--- src/rtl/resource_share_arbiter_pkg.sv ---
// Shared types for the resource-share arbiter: requester state encoding,
// issue-tag layout and the requester-id width helper.
package share_arb_pkg;

   typedef enum logic [1:0] {
      ST_IDLE   = 2'd0,
      ST_PEND   = 2'd1,
      ST_FLIGHT = 2'd2
   } req_state_e;

   // Up to 16 requesters, so four id bits always suffice in the tag.
   localparam int MAX_ID_W = 4;

   function automatic int id_width(input int n);
      return (n <= 2) ? 1 : $clog2(n);
   endfunction

   typedef struct packed {
      logic                valid;
      logic [MAX_ID_W-1:0] id;
   } tag_t;

endpackage

--- src/rtl/resource_share_arbiter_rr_arbiter.sv ---
// Combinational round-robin arbiter: picks the first eligible requester at or
// after rr_ptr_i, at most one grant, and none while enable_i is low.
module rr_arbiter
   import share_arb_pkg::*;
#(
   parameter int NUM_REQ = 4
) (
   input  logic [NUM_REQ-1:0]           eligible_i,
   input  logic                         enable_i,
   input  logic [id_width(NUM_REQ)-1:0] rr_ptr_i,
   output logic [NUM_REQ-1:0]           grant_o,
   output logic [id_width(NUM_REQ)-1:0] grant_id_o,
   output logic                         any_grant_o
);

   localparam int ID_W = id_width(NUM_REQ);

   always_comb begin
      logic [ID_W-1:0] idx;
      grant_o     = '0;
      grant_id_o  = '0;
      any_grant_o = 1'b0;
      idx         = '0;
      for (int off = 0; off < NUM_REQ; off++) begin
         idx = ID_W'((int'(rr_ptr_i) + off) % NUM_REQ);
         if (enable_i && !any_grant_o && eligible_i[idx]) begin
            grant_o[idx] = 1'b1;
            grant_id_o   = idx;
            any_grant_o  = 1'b1;
         end
      end
   end

endmodule

--- src/rtl/resource_share_arbiter.sv ---
// Shares one fixed-latency pipelined resource among NUM_REQ FSMs: round-robin
// issue, tag pipeline to route each result back, and per-FSM stall.
module resource_share_arbiter
   import share_arb_pkg::*;
#(
   parameter int NUM_REQ = 4,
   parameter int DATA_W  = 32,
   parameter int LAT     = 3
) (
   input  logic                      clk,
   input  logic                      reset,
   input  logic [NUM_REQ-1:0]        req_valid,
   input  logic [NUM_REQ*DATA_W-1:0] req_op_a,
   input  logic [NUM_REQ*DATA_W-1:0] req_op_b,
   output logic [NUM_REQ-1:0]        fsm_stall,
   output logic [NUM_REQ-1:0]        rsp_valid,
   output logic [DATA_W-1:0]         rsp_data,
   input  logic                      res_ready,
   output logic                      res_issue,
   output logic [DATA_W-1:0]         res_op_a,
   output logic [DATA_W-1:0]         res_op_b,
   input  logic [DATA_W-1:0]         res_result
);

   localparam int ID_W = id_width(NUM_REQ);

   req_state_e         state_q [NUM_REQ];
   logic [ID_W-1:0]    rr_ptr_q;
   logic [ID_W-1:0]    rr_ptr_d;
   tag_t               tag_q [LAT];
   tag_t               tag_d;
   tag_t               tag_last;
   logic [NUM_REQ-1:0] eligible;
   logic [NUM_REQ-1:0] grant;
   logic [ID_W-1:0]    grant_id;
   logic               any_grant;

   genvar gi;
   generate
      for (gi = 0; gi < NUM_REQ; gi++) begin : g_req
         // Ops already in flight are masked so a held request is not reissued.
         assign eligible[gi]  = req_valid[gi] && (state_q[gi] != ST_FLIGHT);
         assign rsp_valid[gi] = reset && tag_last.valid && (tag_last.id == MAX_ID_W'(gi));
      end
   endgenerate

   rr_arbiter #(
      .NUM_REQ (NUM_REQ)
   ) u_rr_arbiter (
      .eligible_i  (eligible),
      .enable_i    (res_ready & reset),
      .rr_ptr_i    (rr_ptr_q),
      .grant_o     (grant),
      .grant_id_o  (grant_id),
      .any_grant_o (any_grant)
   );

   assign res_issue = any_grant;

   always_comb begin
      res_op_a = '0;
      res_op_b = '0;
      for (int i = 0; i < NUM_REQ; i++) begin
         if (grant[i]) begin
            res_op_a = req_op_a[i*DATA_W +: DATA_W];
            res_op_b = req_op_b[i*DATA_W +: DATA_W];
         end
      end
   end

   always_comb begin
      rr_ptr_d = rr_ptr_q;
      if (any_grant) begin
         rr_ptr_d = (grant_id == ID_W'(NUM_REQ - 1)) ? '0 : grant_id + 1'b1;
      end
   end

   assign tag_d.valid = any_grant;
   assign tag_d.id    = MAX_ID_W'(grant_id);
   assign tag_last    = tag_q[LAT-1];

   assign rsp_data  = (reset && tag_last.valid) ? res_result : '0;
   assign fsm_stall = reset ? (req_valid & ~rsp_valid) : '0;

   always_ff @(posedge clk) begin
      if (!reset) begin
         rr_ptr_q <= '0;
         for (int i = 0; i < NUM_REQ; i++) begin
            state_q[i] <= ST_IDLE;
         end
         for (int k = 0; k < LAT; k++) begin
            tag_q[k] <= '0;
         end
      end else begin
         rr_ptr_q <= rr_ptr_d;
         for (int i = 0; i < NUM_REQ; i++) begin
            if (rsp_valid[i]) begin
               state_q[i] <= ST_IDLE;
            end else if (grant[i]) begin
               state_q[i] <= ST_FLIGHT;
            end else if (state_q[i] != ST_FLIGHT) begin
               state_q[i] <= req_valid[i] ? ST_PEND : ST_IDLE;
            end
         end
         // The tag line advances every cycle, independent of res_ready.
         tag_q[0] <= tag_d;
         for (int k = 1; k < LAT; k++) begin
            tag_q[k] <= tag_q[k-1];
         end
      end
   end

endmodule

--- config.mk ---
export PLATFORM = asap7
export DESIGN_NAME = resource_share_arbiter
export DESIGN_NICKNAME = d
export VERILOG_FILES = /design/src/rtl/resource_share_arbiter_pkg.sv /design/src/rtl/resource_share_arbiter_rr_arbiter.sv /design/src/rtl/resource_share_arbiter.sv
export SDC_FILE = /design/constraint.sdc
export NUM_CORES = 1
export LEC_CHECK = 0
export ABC_AREA = 1
export BUFFER_PORTS_ARGS = -buffer_cell BUFx4_ASAP7_75t_R
export CAP_MARGIN = 20
export CORE_AREA = 0.5 0.5 13.4 13.6
export CORNER = TC
export CTS_CLUSTER_DIAMETER = 15
export DETAILED_ROUTE_END_ITERATION = 7
export DIE_AREA = 0 0 13.9 14.1
export PLACE_DENSITY_LB_ADDON = 0.2
export SYNTH_ARGS = -nofsm -noshare
export SYNTH_HDL_FRONTEND = slang
export SYNTH_HIERARCHICAL = 1
export SYNTH_MINIMUM_KEEP_SIZE = 0
export SYNTH_SLANG_ARGS = --single-unit
--- constraint.sdc ---
# times in ps, capacitances in fF
create_clock -name clk -period 1145 [get_ports clk]
set_input_delay 57.25 -clock clk [delete_from_list [all_inputs] [get_ports clk]]
set_output_delay 57.25 -clock clk [all_outputs]
set_load 5 [all_outputs]
==> results of run 1 <==
[worst paths after layout]
| path | startpoint | depth (start not counted) | endpoint |
|---|---|---|---|
| worst max-delay path | rr_ptr_q[0]$_SDFFE_PN0P_ | 15 | res_op_b[5] |
| worst min-delay path | req_valid[3] | 3 | state_q[3][0]$_SDFFCE_PN0P_ |
| worst max register to register | rr_ptr_q[0]$_SDFFE_PN0P_ | 12 | state_q[3][1]$_SDFFCE_PP0P_ |
| worst min register to register | tag_q[0][1]$_SDFF_PN0_ | 1 | tag_q[0][6]$_SDFF_PN0_ |
[power groups by stage]
stage	logic (mW)	registers (mW)	clock network, mW
floorplan	0.453	0.0325	0
global placement	0.555	0.0327	0
detailed placement	0.557	0.0327	0
CTS	0.558	0.0318	0.0114
global route	0.583	0.0320	0.0121
finish	0.558	0.0318	0.0114
[routing by layer]
| metal | GRT usage, % | share of wire (%) | vias up |
|---|---|---|---|
| M1 | - | - | 3256 |
| M2 | 31.2 | 32 | 3775 |
| M3 | 25.5 | 43 | 595 |
| M4 | 5.08 | 15 | 261 |
| M5 | 5.78 | 9.5 | 0 |
| M6 | 0 | 0 | 0 |
| M7 | 0 | 0 | - |
[state kept, by name, summed over array words and instances, names as in the netlist]
register and count:
state_q 8, tag_q 9, rr_ptr_q 2
[critical path, delay by kind of cell, from the launching register on]
family	cells	cell delay, ps
AND/OR/NAND/NOR	7	207
AO/OA/AOI/OAI	4	116
buffers and inverters	4	232
flip-flops	1	55
[area by class of cell]
| cell class | count | area share (%) |
|---|---|---|
| inverters | 159 | 6.00 |
| repair buffers | 405 | 35.4 |
| clock buffers | 4 | 0.324 |
| flip-flops and latches | 19 | 4.73 |
| well taps | 96 | 2.39 |
| multi-input cells | 598 | 51.1 |
[cells by family after synthesis]
family / count (synthesis) / synth area share [%]
and+or+nand+nor: 373 / 41.6
AOI/OAI and AO/OA: 223 / 31.8
buffers and inverters: 221 / 19.4
DFF: 19 / 6.83
xor gates and xnor gates: 2 / 0.413
[cells in the final DEF, fill, tap and decap left out, types with 6 or more instances in the layout]
cell type / netlist / layout
DFFHQNx1: 19 / 19
NOR2x1: 94 / 94
OAI21x1: 76 / 76
AOI21x1: 136 / 136
NOR3x1: 7 / 7
AND2x2: 10 / 10
OA21x2: 6 / 6
AND3x1: 33 / 33
BUFx4: 0 / 402
NAND3x1: 6 / 6
NAND2x1: 217 / 217
INVx1: 154 / 154
[per-stage QoR]
stage               total power [mW]  setup WS [ps]  hold WS [ps]  utilization (%)  instance area, um^2
finish                         0.602            371          38.2             70.3                  117
global route                   0.627            354          40.0             70.3                  117
CTS                            0.601            395          38.8             70.3                  117
global placement               0.587            463          49.3             70.0                  117
floorplan                      0.485            670          48.8                -                 81.1
detailed placement             0.590            453          49.3             70.0                  117
[cell usage after synthesis (5+ instances only)]
cell,n
NAND2x1,217
INVx1,154
AOI21x1,136
NOR2x1,94
OAI21x1,76
AND3x1,33
DFFHQNx1,19
BUFx12f,17
BUFx3,16
BUFx2,15
AND2x2,10
BUFx4f,8
NOR3x1,7
NAND3x1,6
OA21x2,6
AO21x1,5
BUFx6f,5
INVx2,5
==> flow_metrics.tcl, run 1 <==
set metrics [dict create \
    dp_cells 1277 \
    synthesis.area_um2 81.1 \
    via_count 7887 \
    overflow 0 \
    crit_path_frequent_cell "NAND2x1" \
    rows 48 \
    clk_latency_ps 51 \
    cp.arrival_ps 717 \
    initial_core_util_pct 48.7 \
    setup_viol 0 \
    pin_count 400 \
    grt_pass1_vias 7544 \
    first_pass_iters 3 \
    fin_cells 1281 \
    hold_buffers 0 \
    rsz0062_at_grt "no" \
    share_comb_of_total_power_pct 92.8 \
    r2r_slack_ps 608 \
    diodes 0 \
    min_path_type "input port to flip-flop" \
    ys_async_sr_fraction_pct 0 \
    cts_setup_buffers 0 \
    cts_made_buffers 3 \
    n_fill_cell 982 \
    grt_max_degree 122 \
    p_int_uw 252 \
    syn_avg_cell_area_um2 0.0968 \
    setup-tns-final_ps 0 \
    drive_gt1_share_pct 36.7 \
    grt_use_total_pct 13.8 \
    wl_per_cell_um 1.76 \
    p_sw_share_pct 58.0 \
    synthesis.yosys.warnings 34 \
    multi_input_area_um2 59.8 \
    dieArea_um2 196 \
    synthFlopType "DFFHQNx1" \
    htree_levels 1 \
    cp-start-kind "flip-flop" \
    required_ps 1088 \
    synth_cell_types 25 \
    die_h_um 14.1 \
    m2Wirelength_um 725 \
    die_w_um 13.9 \
    critPathMaxFanout 54 \
    wl_m4_um 347 \
    first_iter_violations 179 \
    synthToLayoutAreaGrowth_pct 44.3 \
    clkTransAtPathRegs_ps 21 \
    power.share.clock_pct 1.9 \
    finalClockSkew_ps 2.47 \
    cts_resized 0 \
    route.m3.wl_um 963 \
    slew-limit-headroom_pct 17.1 \
    hpwl_um 1880 \
    cts-root-buf "BUFx4" \
    postRouteAntennaNets 0 \
    report.final.slew_viol_count 0 \
    netlist_instances 838 \
    p_sw_uw 349 \
    finalCritPeriodShare_pct 67.6 \
    synth_top_area_share_pct 23.4 \
    path_class "flip-flop to primary output" \
    area.sequential_um2 5.54 \
    ys_seq_elements 19 \
    drt-vias-per-instance 6.16 \
    vdd.ir_drop.worst_v 0.00258 \
    min_period_ps 774 \
    coreArea_um2 167 \
    critPathMaxStageDelay_ps 95 \
    p_seq_share_pct 5.3 \
    tritoncts "built" \
    worstPathCellList "INVx1, INVx2, NAND2x1, AOI21x1, OAI21x1, OAI21x1, NOR2x2, NAND3x1, NAND2x1, BUFx3, NAND2x1, NOR2x1, OAI21x1, NAND2x1, BUFx4" \
    cp_slowest_cell "BUFx3" \
    grt_pass1_wl_um 3540 \
    hold_viol_final 0 \
    nets 1481 \
    routed_wl_um 2250 \
    critPathCaptureType "primary output" \
    clock-sinks 19 \
    worstMarginPinSlew_ps 265 \
    power_leakage_nw 117 \
    cts_buffer_depth 2 \
    yosys.area.top_type "NAND2x1" \
    powerDensity_nw_per_um2 5140 \
    ys_seq_area_share_pct 6.83 \
    syn-num-nets 1133 \
    outcome "completed" \
    fmax_ghz 1.29 \
    route.detailed.drc 0 \
    synthTopCellsByArea "NAND2x1, AOI21x1, OAI21x1" \
    gp_congestion 0.574 \
    io_buffers 399 \
    drv_cap 0 \
]
(Power assumes the default switching activity.)
==> inputs of run 2 (changes only) <==
ABC_AREA = 0   (was 1)
CORE_AREA = 0.5 0.5 13.3 13.5   (was 0.5 0.5 13.4 13.6)
DIE_AREA = 0 0 13.8 14   (was 0 0 13.9 14.1)
clock period = 730 ps   (was 1145 ps; I/O delays follow)
==> run 2 against run 1 <==
- cell count down 27%
- sequential share of layout area up 1.3 points
- largest cell class unchanged
- worst hold slack worse by 29 ps
- global-route usage up 0.13 points
- total power down 12%
- clock-buffer cell count unchanged
- synthesized area down 34%
- routed wire length up 4.0%
- final area down 21%
==> flow_metrics.tcl, run 2 <==
set metrics [dict create \
    rows 48 \
    overflow 0 \
    report.final.slew_viol_count 0 \
    required_ps 694 \
    min_path_type "input port to flip-flop" \
    hold_buffers 0 \
    vdd.ir_drop.worst_v 0.00188 \
    synth_commonest_cells "AND2x2, AO21x1, OA222x2, AND3x1, BUFx2" \
    outcome "completed" \
    clock-sinks 19 \
    via_count 6897 \
    ys_seq_area_share_pct 10.4 \
    cts_buffer_depth 2 \
    fmax_ghz 1.56 \
    cp.arrival_ps 603 \
    gp_congestion 0.645 \
    tritoncts "built" \
    cts_setup_buffers 0 \
    clkTransAtPathRegs_ps 20 \
    dpl_worst_slack_ps 161 \
    largestRegisters "tag_q x9, state_q x8, rr_ptr_q x2" \
    setup_viol 0 \
    synthesis.area_um2 53.5 \
    syn-num-nets 787 \
    synth_top_area_share_pct 23.4 \
    route.m3.wl_um 1030 \
    pin_count 400 \
    layout_common_cells "BUFx4, AND2x2, AO21x1" \
    io_buffers 399 \
    ys_async_sr_fraction_pct 0 \
    hold_viol_final 0 \
    min_period_ps 640 \
    power_leakage_nw 105 \
    grt_pass1_wl_um 3460 \
    setup-tns-final_ps 0 \
    fin_cells 940 \
    wl_m4_um 336 \
    netlist_instances 492 \
    finalCritPeriodShare_pct 87.6 \
    synthesis.yosys.warnings 34 \
    drv_cap 0 \
    fin_ws_ps 90.3 \
    worstMarginPinSlew_ps 283 \
    die_h_um 14 \
    drt-vias-per-instance 7.34 \
    initial_core_util_pct 32.4 \
    grt_use_total_pct 13.9 \
    layout_commonest_cell "BUFx4" \
    grt_pass1_vias 6515 \
    first_pass_iters 4 \
    dieArea_um2 193 \
    yosys.area.top_type "AND2x2" \
    powerDensity_nw_per_um2 5740 \
    finalClockSkew_ps 2.55 \
    m2Wirelength_um 735 \
    critPathMaxFanout 64 \
    coreArea_um2 165 \
    cts_made_buffers 3 \
    cts-root-buf "BUFx4" \
    synthToLayoutAreaGrowth_pct 73.0 \
    largest_register_ffs 9 \
    routed_wl_um 2340 \
    synth_most_common_cell "AND2x2" \
    wl_per_cell_um 2.49 \
    hpwl_um 1850 \
    diodes 0 \
    path_class "flip-flop to primary output" \
    synthFlopType "DFFHQNx1" \
    ys_seq_elements 19 \
    die_w_um 13.8 \
    cp-start-kind "flip-flop" \
    syn_avg_cell_area_um2 0.109 \
    synth_cell_types 37 \
    first_iter_violations 210 \
    route.detailed.drc 0 \
    rsz0062_at_grt "no" \
    synthTopCellsByArea "AND2x2, OA222x2, AO21x1" \
    clk_latency_ps 51 \
    dp_cells 936 \
    postRouteAntennaNets 0 \
    cts_resized 0 \
    top_register "tag_q" \
    slew-limit-headroom_pct 11.6 \
    drive_gt1_share_pct 76.9 \
    critPathCaptureType "primary output" \
    grt_max_degree 67 \
    nets 1140 \
    htree_levels 1 \
]
## run 2: changes by cell type in the layout (fill, tap and decap cells not counted), sizes merged, moves of 68 or more
| cell | before | now |
|---|---|---|
| INV | 159 | 26 |
| AND2 | 10 | 145 |
| OAI21 | 76 | 3 |
| AO21 | 5 | 73 |
| NAND2 | 217 | 7 |
| NOR2 | 96 | 1 |
| AOI21 | 136 | 4 |
## run 2: final cells by class
class / count / area, um^2
clock buffer: 4 / 0.379
fill: 907 / 72.7
inverter: 26 / 1.25
multi-input combinational: 392 / 41.5
sequential: 19 / 5.54
tap: 96 / 2.80
timing repair buffer: 403 / 41.1
## run 2: power by group
part | leakage [nW] | total, mW | switching, mW | internal (mW)
clock network | 0.426 | 0.0176 | 0.00881 | 0.00880
registers | 4.24 | 0.0404 | 0.00208 | 0.0383
logic | 101 | 0.473 | 0.232 | 0.241
total | 105 | 0.531 | 0.243 | 0.288
## run 2: final timing paths
path	from	end	slack (ps)	depth (start not counted)
setup / recovery	rr_ptr_q[0]$_SDFFE_PN0P_	res_op_b[4]	90	9
hold / removal	req_valid[0]	state_q[0][0]$_SDFFCE_PN0P_	9	2
setup reg to reg	rr_ptr_q[0]$_SDFFE_PN0P_	state_q[3][0]$_SDFFCE_PN0P_	212	9
hold reg to reg	tag_q[0][0]$_SDFF_PN0_	tag_q[0][5]$_SDFF_PN0_	61	2
## run 2: cells by family after synthesis
family                 after synthesis  synth area share (%)
XOR/XNOR                             1                 0.300
buffers and inverters               81                  12.1
AND/OR/NAND/NOR                    226                  38.0
flip-flops                          19                  10.4
AO/OA/AOI/OAI                      165                  39.2
## run 2: worst max-delay path: stages (launching register included)
cell      delay, ps
DFFHQNx1         50
INVx1            55
INVx3            38
OA211x2          46
OAI21x1          37
AND5x1           52
OR3x2            28
OR2x2            95
OA222x2          69
BUFx4            31
## run 2: metal layers
metal / track usage [%] / vias to the layer above
M4: 5.76 / 286
M2: 29.6 / 3399
M1: - / 2552
M6: 0 / 0
M7: 0 / -
M3: 26.5 / 656
M5: 6.39 / 4
## run 2: metrics by stage
step                      util [%]  total power, mW  hold slack (ps)  instance area, um^2
after floorplan                  -            0.358             38.6                 53.5
after detailed placement      55.8            0.513             61.1                 92.1
after CTS                     56.0            0.530             9.02                 92.5
after global routing          56.0            0.544             8.37                 92.5
after global placement        55.8            0.511             60.4                 92.1
final                         56.0            0.531             9.41                 92.5
==> inputs of run 3 (changes only) <==
ABC_AREA = 1   (was 0)
CORE_AREA = 0.5 0.5 13.9 14.1   (was 0.5 0.5 13.3 13.5)
DIE_AREA = 0 0 14.4 14.6   (was 0 0 13.8 14)
SLEW_MARGIN = 20   (was default)
==> run 3 against run 2 <==
- the flow now finishes with violations (max-slew violations)
- non-clock buffer count up 5
- largest cell class unchanged
- critical endpoint is now res_op_b[20]
- die area up 8.8%
- clock power up 77%
- fmax down 8.7%
==> flow_metrics.tcl, run 3 (synthesized netlist as in run 1, its figures left out) <==
set metrics [dict create \
    io_buffers 399 \
    hold_viol_final 0 \
    hold_end "state_q[3][0]$_SDFFCE_PN0P_" \
    die_h_um 14.6 \
    worstMarginPinSlew_ps 325 \
    rsz0062_at_grt "no" \
    gp_congestion 0.571 \
    final_core_util_pct 65.7 \
    coreArea_um2 180 \
    hpwl_um 1870 \
    cp.arrival_ps 664 \
    synthToLayoutAreaGrowth_pct 45.8 \
    finalClockSkew_ps 3.38 \
    critPathMaxFanout 95 \
    fmax_ghz 1.43 \
    dieArea_um2 210 \
    top_register "tag_q" \
    power_leakage_nw 120 \
    grt_max_degree 96 \
    cts_buffer_depth 2 \
    clock-sinks 19 \
    critPathCaptureType "primary output" \
    layout_common_cells "BUFx4, NAND2x1, INVx1" \
    setup_viol 0 \
    r2r_slack_ps 149 \
    tritoncts "built" \
    violations "max-slew violations" \
    wl_per_cell_um 1.75 \
    grt_use_total_pct 12.9 \
    layout_commonest_cell "BUFx4" \
    outcome "finished, violations left" \
    n_fill_cell 1089 \
    clkTransAtPathRegs_ps 21 \
    path_class "flip-flop to primary output" \
    cts_made_buffers 3 \
    vdd.ir_drop.worst_v 0.00260 \
    min_path_type "input port to flip-flop" \
    min_period_ps 700 \
    cts_resized 0 \
    cts_setup_buffers 0 \
    hold_buffers 0 \
    wl_m4_um 313 \
    fin_cells 1288 \
    initial_core_util_pct 45.1 \
    cts-root-buf "BUFx4" \
    clk_latency_ps 52 \
    report.final.slew_viol_count 19 \
    routed_wl_um 2250 \
    setup-tns-final_ps 0 \
    largest_register_ffs 9 \
    m2Wirelength_um 762 \
    first_pass_iters 2 \
    drt-vias-per-instance 6.14 \
    pin_count 400 \
    powerDensity_nw_per_um2 8140 \
    timing.rr.start "rr_ptr_q[0]$_SDFFE_PN0P_" \
    drive_gt1_share_pct 36.9 \
    nets 1484 \
    route.detailed.drc 0 \
    rows 50 \
    first_iter_violations 137 \
    postRouteAntennaNets 0 \
    slew-limit-headroom_pct -1.41 \
    required_ps 694 \
    route.m3.wl_um 973 \
    diodes 0 \
    r2r_cells 13 \
    overflow 0 \
    htree_levels 1 \
    drv_cap 0 \
    r2r-end "state_q[1][0]$_SDFFCE_PN0P_" \
    die_w_um 14.4 \
    hp-start "req_valid[3]" \
    holdPathStages 3 \
    dp_cells 1283 \
    grt_pass1_wl_um 3580 \
    via_count 7902 \
    finalCritPeriodShare_pct 96.0 \
    cp-start-kind "flip-flop" \
    grt_pass1_vias 7397 \
    largestRegisters "tag_q x9, state_q x8, rr_ptr_q x2" \
]
## run 3: cell types whose count changed in the layout (fill, tap and decap cells not counted), moves of 6 or more
cell     delta
AND2x2    -133
AND3x1     -15
AO21x1     -67
AOI21x1   +132
INVx1     +132
NAND2x1   +211
NAND3x1     +6
NOR2x1     +93
OA211x2    -10
OA222x2    -63
OAI21x1    +73
## run 3: worst max-delay path by stage
stage	from	endpoint	slack, ps	cells past startpoint
after floorplan	rr_ptr_q[0]$_SDFFE_PN0P_	res_op_b[7]	275	16
after global placement	rr_ptr_q[0]$_SDFFE_PN0P_	res_op_a[27]	127	14
after detailed placement	rr_ptr_q[0]$_SDFFE_PN0P_	res_op_a[27]	122	14
after CTS	rr_ptr_q[0]$_SDFFE_PN0P_	res_op_a[27]	63	14
after global routing	rr_ptr_q[0]$_SDFFE_PN0P_	res_op_a[29]	5	16
final	rr_ptr_q[0]$_SDFFE_PN0P_	res_op_b[20]	30	14
## run 3: per-stage QoR
stage / total power, mW / hold WS, ps / instance area (um^2) / worst slack, ps
finish: 0.963 / 17.4 / 118 / 29.5
detailed placement: 0.925 / 50.1 / 117 / 122
global placement: 0.921 / 49.4 / 117 / 127
global route: 0.997 / 17.2 / 118 / 4.92
CTS: 0.956 / 17.1 / 118 / 63.0
floorplan: 0.761 / 46.6 / 81.1 / 275
## run 3: worst max-delay path: stages, from the launching register on
cell and delay, ps:
DFFHQNx1 55, INVx1 69, INVx2 35, NAND2x1 29, AOI21x1 14, OAI21x1 33, OAI21x1 54, NOR2x2 44
NAND3x1 16, NAND2x1 21, BUFx10 35, AOI21x1 42, OAI21x1 18, NAND2x1 10, BUFx4 32
## run 3: routing by layer
metal | global-route usage [%] | part of all wire (%) | vias to the layer above
M7 | 0 | 0 | -
M6 | 0 | 0 | 2
M5 | 5.13 | 8.9 | 2
M4 | 4.08 | 14 | 247
M3 | 24.1 | 43 | 584
M2 | 29.5 | 34 | 3804
M1 | - | - | 3263
## run 3: power breakdown
group,total [mW],internal (mW),switching (mW)
Combinational,0.882,0.346,0.536
Clock,0.0311,0.0211,0.0100
Sequential,0.0499,0.0460,0.00392
## run 3: area by class of cell
class | instances | area, um^2 | share of cell area [%]
Tap cell | 100 | 2.92 | 2.46
Timing Repair Buffer | 408 | 42.3 | 35.7
Inverter | 159 | 7.03 | 5.94
Clock buffer | 4 | 0.744 | 0.628
Multi-Input combinational cell | 598 | 59.8 | 50.6
Sequential cell | 19 | 5.54 | 4.68
